**src/rtl/alu_pkg.sv**
```systemverilog
// Shared ALU control types, opcode/select constants and the opcode decoder
// used by the decode stage in front of the ALU.
package alu_pkg;

    typedef struct packed {
        logic       pre_x_en;
        logic       pre_x_sub;
        logic       pre_y_en;
        logic       pre_y_sub;
        logic       mul_x_en;
        logic [2:0] mul_x_sel;
        logic       mul_y_en;
        logic [2:0] mul_y_sel;
        logic       post_en;
        logic       post_sub;
    } alu_ctrl_t;

    localparam logic [2:0] SEL_X0  = 3'd0;
    localparam logic [2:0] SEL_X1  = 3'd1;
    localparam logic [2:0] SEL_SQ  = 3'd2;
    localparam logic [2:0] SEL_C   = 3'd3;
    localparam logic [2:0] SEL_ONE = 3'd4;

    localparam logic [7:0] OP_NOP    = 8'h00;
    localparam logic [7:0] OP_DOT2   = 8'h01;
    localparam logic [7:0] OP_MAC    = 8'h02;
    localparam logic [7:0] OP_MULX   = 8'h03;
    localparam logic [7:0] OP_MULY   = 8'h04;
    localparam logic [7:0] OP_SUMSQ  = 8'h05;
    localparam logic [7:0] OP_DIFSQ  = 8'h06;
    localparam logic [7:0] OP_DET2   = 8'h07;
    localparam logic [7:0] OP_SQDIFF = 8'h08;
    localparam logic [7:0] OP_ADD    = 8'h09;
    localparam logic [7:0] OP_PMUL   = 8'h0A;
    localparam logic [7:0] OP_PMULB  = 8'h0B;
    localparam logic [7:0] OP_MACC   = 8'h0C;
    localparam logic [7:0] OP_CROSS  = 8'h0D;
    localparam logic [7:0] OP_LERPX  = 8'h0E;
    localparam logic [7:0] OP_LERPY  = 8'h0F;

    function automatic logic is_legal_op(input logic [7:0] op);
        return (op <= OP_LERPY);
    endfunction

    // Unlisted opcodes (NOP and anything illegal) fall back to the default ctrl.
    function automatic alu_ctrl_t decode_op(input logic [7:0] op);
        alu_ctrl_t c;
        c           = '0;
        c.mul_x_sel = SEL_X1;
        c.mul_y_sel = SEL_X1;
        case (op)
            OP_DOT2, OP_MAC, OP_MULX, OP_MULY, OP_MACC: begin
                c.mul_x_en = 1'b1;
                c.mul_y_en = 1'b1;
                c.post_en  = 1'b1;
            end
            OP_SUMSQ, OP_DIFSQ: begin
                c.pre_x_en  = 1'b1;
                c.pre_y_en  = 1'b1;
                c.pre_x_sub = (op == OP_DIFSQ);
                c.pre_y_sub = (op == OP_DIFSQ);
                c.mul_x_en  = 1'b1;
                c.mul_y_en  = 1'b1;
                c.mul_x_sel = SEL_ONE;
                c.mul_y_sel = SEL_ONE;
            end
            OP_DET2, OP_CROSS: begin
                c.mul_x_en = 1'b1;
                c.mul_y_en = 1'b1;
                c.post_en  = 1'b1;
                c.post_sub = 1'b1;
            end
            OP_SQDIFF: begin
                c.pre_x_en  = 1'b1;
                c.pre_x_sub = 1'b1;
                c.pre_y_en  = 1'b1;
                c.pre_y_sub = 1'b1;
                c.mul_x_en  = 1'b1;
                c.mul_y_en  = 1'b1;
                c.mul_x_sel = SEL_SQ;
                c.mul_y_sel = SEL_SQ;
                c.post_en   = 1'b1;
                c.post_sub  = 1'b1;
            end
            OP_ADD: begin
                c.pre_x_en = 1'b1;
                c.post_en  = 1'b1;
            end
            OP_PMUL, OP_PMULB: begin
                c.mul_x_en = 1'b1;
                c.mul_y_en = 1'b1;
            end
            OP_LERPX: begin
                c.mul_x_en  = 1'b1;
                c.mul_x_sel = SEL_ONE;
                c.pre_y_en  = 1'b1;
                c.pre_y_sub = 1'b1;
                c.mul_y_en  = 1'b1;
                c.mul_y_sel = SEL_C;
                c.post_en   = 1'b1;
            end
            OP_LERPY: begin
                c.pre_x_en  = 1'b1;
                c.pre_x_sub = 1'b1;
                c.mul_x_en  = 1'b1;
                c.mul_x_sel = SEL_C;
                c.mul_y_en  = 1'b1;
                c.mul_y_sel = SEL_ONE;
                c.post_en   = 1'b1;
            end
            default: ;
        endcase
        return c;
    endfunction

endpackage

```
**src/rtl/cmd_fifo.sv**
```systemverilog
// Generic synchronous FIFO with a synchronous flush. Head word is read straight
// from the array so a pushed entry is visible on the cycle after the push.
module cmd_fifo #(
    parameter int WIDTH = 8,
    parameter int DEPTH = 2
) (
    input  logic             clk,
    input  logic             rst,
    input  logic             flush,
    input  logic             push,
    input  logic [WIDTH-1:0] wdata,
    input  logic             pop,
    output logic [WIDTH-1:0] rdata,
    output logic             full,
    output logic             empty
);

    localparam int PTR_W = $clog2(DEPTH);
    localparam int CNT_W = PTR_W + 1;

    logic [WIDTH-1:0] mem [DEPTH];

    logic [PTR_W-1:0] wr_ptr_q, wr_ptr_d;
    logic [PTR_W-1:0] rd_ptr_q, rd_ptr_d;
    logic [CNT_W-1:0] count_q, count_d;
    logic             push_ok;
    logic             pop_ok;

    assign full    = (count_q == CNT_W'(DEPTH));
    assign empty   = (count_q == '0);
    assign push_ok = push && !full && !flush;
    assign pop_ok  = pop && !empty && !flush;
    assign rdata   = mem[rd_ptr_q];

    always_comb begin
        wr_ptr_d = wr_ptr_q;
        rd_ptr_d = rd_ptr_q;
        count_d  = count_q;
        if (flush) begin
            wr_ptr_d = '0;
            rd_ptr_d = '0;
            count_d  = '0;
        end else begin
            if (push_ok) begin
                wr_ptr_d = wr_ptr_q + PTR_W'(1);
            end
            if (pop_ok) begin
                rd_ptr_d = rd_ptr_q + PTR_W'(1);
            end
            case ({push_ok, pop_ok})
                2'b10:   count_d = count_q + CNT_W'(1);
                2'b01:   count_d = count_q - CNT_W'(1);
                default: count_d = count_q;
            endcase
        end
    end

    always_ff @(posedge clk) begin
        if (rst) begin
            wr_ptr_q <= '0;
            rd_ptr_q <= '0;
            count_q  <= '0;
        end else begin
            wr_ptr_q <= wr_ptr_d;
            rd_ptr_q <= rd_ptr_d;
            count_q  <= count_d;
        end
    end

    // Storage is deliberately unreset so it maps onto plain RAM.
    always_ff @(posedge clk) begin
        if (push_ok) begin
            mem[wr_ptr_q] <= wdata;
        end
    end

endmodule

```
**src/rtl/decode_pipe.sv**
```systemverilog
// Buffered ALU decode stage: decodes RX commands, routes operands, queues them
// for the ALU and drops/counts illegal opcodes.
module decode_pipe
    import alu_pkg::*;
#(
    parameter int DATA_W    = 8,
    parameter int DEPTH     = 2,
    parameter int ERR_CNT_W = 8
) (
    input  logic                 clk,
    input  logic                 rst,
    input  logic                 flush,
    input  logic                 rx_valid,
    output logic                 rx_ready,
    input  logic [7:0]           op,
    input  logic [DATA_W-1:0]    a1,
    input  logic [DATA_W-1:0]    a2,
    input  logic [DATA_W-1:0]    b1,
    input  logic [DATA_W-1:0]    b2,
    output logic                 cmd_valid,
    input  logic                 cmd_ready,
    output alu_ctrl_t            ctrl,
    output logic [DATA_W-1:0]    x0,
    output logic [DATA_W-1:0]    x1,
    output logic [DATA_W-1:0]    y0,
    output logic [DATA_W-1:0]    y1,
    output logic                 err_illegal,
    output logic [ERR_CNT_W-1:0] err_count
);

    localparam int CTRL_W  = $bits(alu_ctrl_t);
    localparam int ENTRY_W = CTRL_W + 4 * DATA_W;

    logic                 legal;
    alu_ctrl_t            dec_ctrl;
    logic [DATA_W-1:0]    r_x0, r_x1, r_y0, r_y1;
    logic [ENTRY_W-1:0]   push_data;
    logic [ENTRY_W-1:0]   head_data;
    logic                 fifo_full;
    logic                 fifo_empty;
    logic                 push;
    logic                 pop;

    logic                 err_illegal_q, err_illegal_d;
    logic [ERR_CNT_W-1:0] err_count_q, err_count_d;

    always_comb begin
        legal    = is_legal_op(op);
        dec_ctrl = decode_op(op);
        r_x0     = a1;
        r_x1     = a2;
        r_y0     = b1;
        r_y1     = b2;
        // Cross-lane routing for the pair-multiply and cross-product forms.
        if (op == OP_PMULB) begin
            r_y1 = a2;
        end else if (op == OP_CROSS) begin
            r_x1 = b2;
            r_y1 = a2;
        end
    end

    assign push_data = {dec_ctrl, r_x0, r_x1, r_y0, r_y1};

    // rx_ready only looks at registered occupancy and flush, never cmd_ready.
    assign rx_ready  = !fifo_full && !flush;
    assign push      = rx_valid && rx_ready && legal;
    assign cmd_valid = !fifo_empty;
    assign pop       = cmd_valid && cmd_ready;

    cmd_fifo #(
        .WIDTH (ENTRY_W),
        .DEPTH (DEPTH)
    ) u_cmd_fifo (
        .clk   (clk),
        .rst   (rst),
        .flush (flush),
        .push  (push),
        .wdata (push_data),
        .pop   (pop),
        .rdata (head_data),
        .full  (fifo_full),
        .empty (fifo_empty)
    );

    assign {ctrl, x0, x1, y0, y1} = head_data;

    // rx_ready already folds in flush, so a flushed illegal offer is ignored.
    always_comb begin
        err_illegal_d = rx_valid && rx_ready && !legal;
        err_count_d   = err_count_q;
        if (err_illegal_d && (err_count_q != '1)) begin
            err_count_d = err_count_q + ERR_CNT_W'(1);
        end
    end

    always_ff @(posedge clk) begin
        if (rst) begin
            err_illegal_q <= 1'b0;
            err_count_q   <= '0;
        end else begin
            err_illegal_q <= err_illegal_d;
            err_count_q   <= err_count_d;
        end
    end

    assign err_illegal = err_illegal_q;
    assign err_count   = err_count_q;

endmodule

```
**config.mk**
```make
export PLATFORM = ihp-sg13g2
export DESIGN_NAME = decode_pipe
export DESIGN_NICKNAME = d
export VERILOG_FILES = /design/src/rtl/alu_pkg.sv /design/src/rtl/cmd_fifo.sv /design/src/rtl/decode_pipe.sv
export SDC_FILE = /design/constraint.sdc
export NUM_CORES = 1
export LEC_CHECK = 0
export ABC_CLOCK_PERIOD_IN_PS = 1900
export BUFFER_PORTS_ARGS = -buffer_cell sg13g2_buf_4
export CORE_ASPECT_RATIO = 0.7
export CORE_MARGIN = 22
export CORE_UTILIZATION = 60
export DETAILED_ROUTE_END_ITERATION = 8
export PLACE_DENSITY_LB_ADDON = 0.08
export RECOVER_POWER = 50
export SKIP_CTS_REPAIR_TIMING = 1
export SYNTH_ARGS = -nofsm -noshare
export SYNTH_HDL_FRONTEND = slang
export SYNTH_SLANG_ARGS = --single-unit
```
**constraint.sdc**
```tcl
create_clock -name clk -period 1.9 [get_ports clk]
set_input_delay 0.095 -clock clk [delete_from_list [all_inputs] [get_ports clk]]
set_output_delay 0.095 -clock clk [all_outputs]
set_load 0.02 [all_outputs]
```
==> results.cfg, run 1 <==
[worst_setup_path]
path_max_fanout = 8
worstPathCellList = buf_1, buf_1, mux2_1, buf_4
endpoint_kind = primary output
critPathMostFrequentCell = buf_1
crit_arrival_ns = 1.46
critPathTopFamily = buffers and inverters
cp.required_ns = 1.80
crit_type = register to primary output
max_stage_delay_ns = 0.31
crit_path_start_kind = register
path_buf_inv = 3
cp_slowest_cell = dfrbpq_1

[timing]
hold_viol_final = 0
whs_ns = 0.0375
fin_ws_ns = 0.340
post-route-min-period_ns = 1.56
fmax_ghz = 0.641
tightest_slew_ns = 0.501
slew_headroom_pct = 80.0
skew_ns = 0.00300
period_share_pct = 82.1
maxSlewViolCount = 0
rsz0062_at_grt = false
tns_ns = 0
drv_fanout = 1
setup_viol = 0

[synthesis]
synth_xor_area_share_pct = 0.777
netlist_area_sq_um = 9340
yosysWarnings = 1
yosysMostFrequentCell = mux2_1
ys_ff_latch = 104
synth-simple-area-share_pct = 8.94
ys.flop_type = dfrbpq_1
synth_top_area_share_pct = 54.6
synth_cell_types = 34
synth_comb_area_leader = multiplexers
synth_compound_area_share_pct = 5.05
ys_seq_area_share_pct = 54.6
synthMuxAreaShare_pct = 25.1
synth_area_leaders = dfrbpq_1 55%, mux2_1 25%, o21ai_1 2.9%
syn_inst = 418
postSynthAreaPerCell_sq_um = 22.3
synthTopCellsByCount = 129 x mux2_1, 104 x dfrbpq_1, 30 x o21ai_1, 25 x nand2_1
synth_top_area_cell = dfrbpq_1

[cells_and_area]
multi_input_area_sq_um = 3710
drive_above_1_share_pct = 15.1
final_area_sq_um = 12200
final_cells = 667
fill_cells = 538
area_growth_pct = 30.8
antenna_cells = 0
ff_latch_area_sq_um = 5090
nets = 706

[cts]
cts_tree = done
cts_root_buf = buf_8
cts_sinks = 104
cts_buffer_depth = 2
cts_htree_levels = 4
path_clk_slew_ns = 0.03
clk_latency_ns = 0.29
cts_made_buffers = 17

[placed_design]
io_buffers = 101
pre_cts_ws_ns = 0.463
place_congestion = 0.517
hpwl_microns = 13800
dp.cells = 625
detailed_place.area_sq_um = 11400

[status]
failed_checks = fanout limit
status = complete, but fails checks

[power_and_ir_drop]
sw_frac_of_total_pct = 17.1
p_per_area_nw_per_um2 = 472
p_leak_nw = 291
irDropWorstVdd_v = 0.00830
p_sw_mw = 0.984
comb_power_share_pct = 11.0
power.internal_mw = 4.78
p_seq_share_pct = 56.0
pwr-share-clk_pct = 33.1

[detailed_routing]
drc = 0
wirelength_microns = 18400
drtAntennaViolNets = 0
drt-initial-drc-count = 208
vias = 3753
wl_metal2_microns = 10400
first_pass_iters = 4
vias_per_cell = 5.63
wl_per_cell_microns = 27.6
wl_metal4_microns = 368
dr.max_layer_used = Metal5
wl_metal3_microns = 7660

[floorplan]
core.rowCount = 27
coreArea_sq_um = 15200
die_h_microns = 148
dieArea_sq_um = 28600
fp.dieW_microns = 193
io_pins = 102
start_util_pct = 61.5
taps = 0

[grt]
antenna_found_initial = 0
grt_start_max_net_pins = 17
grt_pass1_vias = 3962
overflow = 0
grt_pass1_wl_microns = 27100
track_usage_pct = 8.40

[run]
max-cap-violations = 0

[min_path]
min_path_type = input pin to register
## cells by family after synthesis
| group | after synthesis |
|---|---|
| multiplexers | 129 |
| XOR/XNOR | 5 |
| AO/OA/AOI/OAI | 49 |
| other | 1 |
| flip-flops | 104 |
| AND/OR/NAND/NOR | 88 |
| buffers and inverters | 42 |
## worst reg2reg max path, stage delays in order, from the launching register on
cell      delay, ns
dfrbpq_1       0.21
nor2b_1        0.16
nor4_2         0.36
buf_1          0.30
buf_2          0.15
mux2_1         0.16
## per-stage QoR
step	total power, mW	utilization [%]
finish	5.77	80.4
global route	5.92	80.4
CTS	5.80	80.1
detailed placement	3.89	74.9
global placement	3.87	74.9
floorplan	3.57	-
## sequential cells by signal (all words and copies together) (netlist names), named ones only
signal,cells
err_illegal,1
u_cmd_fifo.mem,90
u_cmd_fifo.count_q,2
u_cmd_fifo.rd_ptr_q,1
u_cmd_fifo.wr_ptr_q,1
err_count,8
## power groups by stage
stage | Sequential (mW) | Clock (mW) | Combinational, mW
after floorplan | 3.23 | 0 | 0.337
after global placement | 3.25 | 0 | 0.622
after CTS | 3.23 | 1.93 | 0.640
final | 3.23 | 1.91 | 0.634
after detailed placement | 3.25 | 0 | 0.633
after global routing | 3.24 | 2.00 | 0.685
## layer usage
layer	track usage, %	up-vias
Metal1	-	1961
Metal2	21.3	1724
Metal3	13.2	66
Metal4	0.0953	2
Metal5	0	-
## path summary, 6_finish.rpt
path,start,end,slack (ns),depth (start not counted)
setup / recovery,register,y0[4],0.34,4
hold / removal,op[3],u_cmd_fifo.mem[1][39],0.04,3
setup reg to reg,u_cmd_fifo.count_q[1],u_cmd_fifo.mem[0][13],0.45,5
hold reg to reg,u_cmd_fifo.mem[1][45],u_cmd_fifo.mem[1][45],0.29,2
## layout by cell type (no fill, tap or decap), drive strengths merged
master         n
dlygate4sd3   17
nor4           6
nor3           6
buf          152
a221oi         3
o21ai         30
nand4          5
xnor2          3
dfrbpq       104
mux2         129
and3           1
nand3          6
nand2b         6
a21oi         12
nor2b          9
and4           2
or4            5
tiehi        104
a22oi          2
nand2         25
or2            3
a21o           2
and2           1
xor2           2
nor2          12
nand3b         1
inv           19
## final cells by class
cell class                 instances  area share (%)
inverter                          11           0.505
sequential                       104            41.7
clock inverter                     8           0.357
multi-input combinational        271            30.3
clock buffer                      17            6.13
timing repair buffer             152            14.8
tie                              104            6.18
Power figures use the tool's default switching activity.
==> inputs of run 2 (changes only) <==
--- a/config.mk
+++ b/config.mk
@@ -5,11 +5,11 @@
 export SDC_FILE = /design/constraint.sdc
 export NUM_CORES = 1
 export LEC_CHECK = 0
-export ABC_CLOCK_PERIOD_IN_PS = 1900
+export ABC_CLOCK_PERIOD_IN_PS = 1300
 export BUFFER_PORTS_ARGS = -buffer_cell sg13g2_buf_4
 export CORE_ASPECT_RATIO = 0.7
 export CORE_MARGIN = 22
-export CORE_UTILIZATION = 60
+export CORE_UTILIZATION = 51
 export DETAILED_ROUTE_END_ITERATION = 8
 export PLACE_DENSITY_LB_ADDON = 0.08
 export RECOVER_POWER = 50
==> constraint.sdc (replaced) <==
create_clock -name clk -period 1.3 [get_ports clk]
set_input_delay 0.065 -clock clk [delete_from_list [all_inputs] [get_ports clk]]
set_output_delay 0.065 -clock clk [all_outputs]
set_load 0.02 [all_outputs]
==> run 2 against run 1 <==
The flow still finishes with violations (fanout limit). Sequential cell count unchanged. Wire length decreased by 7.9%. Critical endpoint is now u_cmd_fifo.mem[0][18]. Highest routed layer is now Metal4. First-iteration DRC count decreased by 22%.
==> results.cfg, run 2 (synthesis gave the netlist of run 1 again) <==
[grt]
grt_pass1_vias = 4024
grt_pass1_wl_microns = 26900
overflow = 0
track_usage_pct = 7.35
grt_start_max_net_pins = 17
antenna_found_initial = 0

[worst_setup_path]
crit_type = register to register
max_stage_delay_ns = 0.22
critPathTopFamily = buffers and inverters
crit_path_start_kind = register
path_max_fanout = 7
cp.required_ns = 1.48
rrSetupSlack_ns = 0.12
endpoint_kind = register
cp_slowest_cell = dfrbpq_1
crit_arrival_ns = 1.37
worstPathCellList = nor2b_2, nor4_2, buf_8, buf_1, mux2_1
path_buf_inv = 2

[power_and_ir_drop]
pwr-share-clk_pct = 33.2
sw_frac_of_total_pct = 16.8
irDropWorstVdd_v = 0.00809
p_leak_nw = 430
p_sw_mw = 1.41
power.internal_mw = 7.00
p_per_area_nw_per_um2 = 679
p_seq_share_pct = 55.9
comb_power_share_pct = 10.9
finalPower_mw = 8.42

[cells_and_area]
layout_commonest_cell = mux2_1
nets = 710
antenna_cells = 0
layout_common_cells = 129 x mux2_1, 104 x tiehi, 103 x dfrbpq_1
largest_register_ffs = 90
top_register = u_cmd_fifo.mem
drive_above_1_share_pct = 17.9
area_growth_pct = 32.8
final_cells = 671

[floorplan]
dieArea_sq_um = 32300
die_h_microns = 157
taps = 0
io_pins = 102
coreArea_sq_um = 17700
fp.dieW_microns = 206
core.rowCount = 29
start_util_pct = 52.8

[cts]
clk_latency_ns = 0.30
cts_made_buffers = 17
path_clk_slew_ns = 0.03
cts_buffer_depth = 2
cts_tree = done
cts_htree_levels = 4
cts_sinks = 104
cts_root_buf = buf_8

[detailed_routing]
drc = 0
dr.max_layer_used = Metal4
wl_metal2_microns = 9160
drtAntennaViolNets = 0
drt-initial-drc-count = 163
wl_metal4_microns = 56
vias_per_cell = 5.39
wirelength_microns = 17000
wl_metal3_microns = 7750
wl_per_cell_microns = 25.3
first_pass_iters = 4
vias = 3619

[timing]
hold_viol_final = 0
whs_ns = 0.0472
fmax_ghz = 0.844
drv_fanout = 1
post-route-min-period_ns = 1.18
tightest_slew_ns = 0.245
rsz0062_at_grt = false
fin_ws_ns = 0.116
setup_viol = 0
maxSlewViolCount = 0
slew_headroom_pct = 90.2
skew_ns = 0.00567
period_share_pct = 91.1

[status]
status = complete, but fails checks
failed_checks = fanout limit

[min_path]
min_path_type = input pin to register

[run]
max-cap-violations = 0

[placed_design]
dp.cells = 628
place_congestion = 0.511
hpwl_microns = 13300
io_buffers = 101
pre_cts_ws_ns = -0.00145
==> run 2: changes by cell type in the layout (fill, tap and decap cells not counted), sizes merged <==
cell | before | now
buf | 152 | 155
dlygate4sd3 | 17 | 18
==> run 2: power by group through the flow <==
| stage | registers (mW) | logic [mW] | clock network (mW) |
|---|---|---|---|
| 2_1_floorplan | 4.72 | 0.492 | 0 |
| 3_3_place_gp | 4.74 | 0.916 | 0 |
| 3_5_place_dp | 4.75 | 0.921 | 0 |
| 4_1_cts | 4.71 | 0.929 | 2.84 |
| 5_1_grt | 4.72 | 1.00 | 2.96 |
| 6_report | 4.71 | 0.919 | 2.79 |
==> run 2: tightest hold or removal path, delay by kind of cell <==
family,cells,cell delay [ns]
AND/OR/NAND/NOR,2,0.17
buffers and inverters,1,0.07
==> run 2: layer usage <==
metal,global-route usage [%],up-vias
Metal3,12.2,19
Metal4,0,0
Metal5,0,-
Metal2,17.9,1642
Metal1,-,1958
==> run 2: layout make-up <==
class | count | area [sq um]
tie | 104 | 755
sequential | 104 | 5100
timing repair buffer | 156 | 1970
clock buffer | 17 | 749
clock inverter | 8 | 43.5
inverter | 11 | 61.7
multi-input combinational | 271 | 3720
fill | 772 | 5280
==> run 2: final timing paths <==
path | start | to | depth (start not counted)
max | u_cmd_fifo.count_q[1] | u_cmd_fifo.mem[0][18] | 5
min | flush | u_cmd_fifo.count_q[0] | 3
max reg2reg | u_cmd_fifo.count_q[1] | u_cmd_fifo.mem[0][18] | 5
min reg2reg | u_cmd_fifo.mem[1][41] | u_cmd_fifo.mem[1][41] | 2
==> run 2: through the flow <==
step | util (%) | setup TNS [ns] | instance area [sq um]
floorplan | - | 0 | 10100
CTS | 69.3 | -0.0414 | 12200
detailed placement | 64.8 | -0.00145 | 11500
global route | 70.1 | 0 | 12400
global placement | 64.8 | 0 | 11500
finish | 70.1 | 0 | 12400
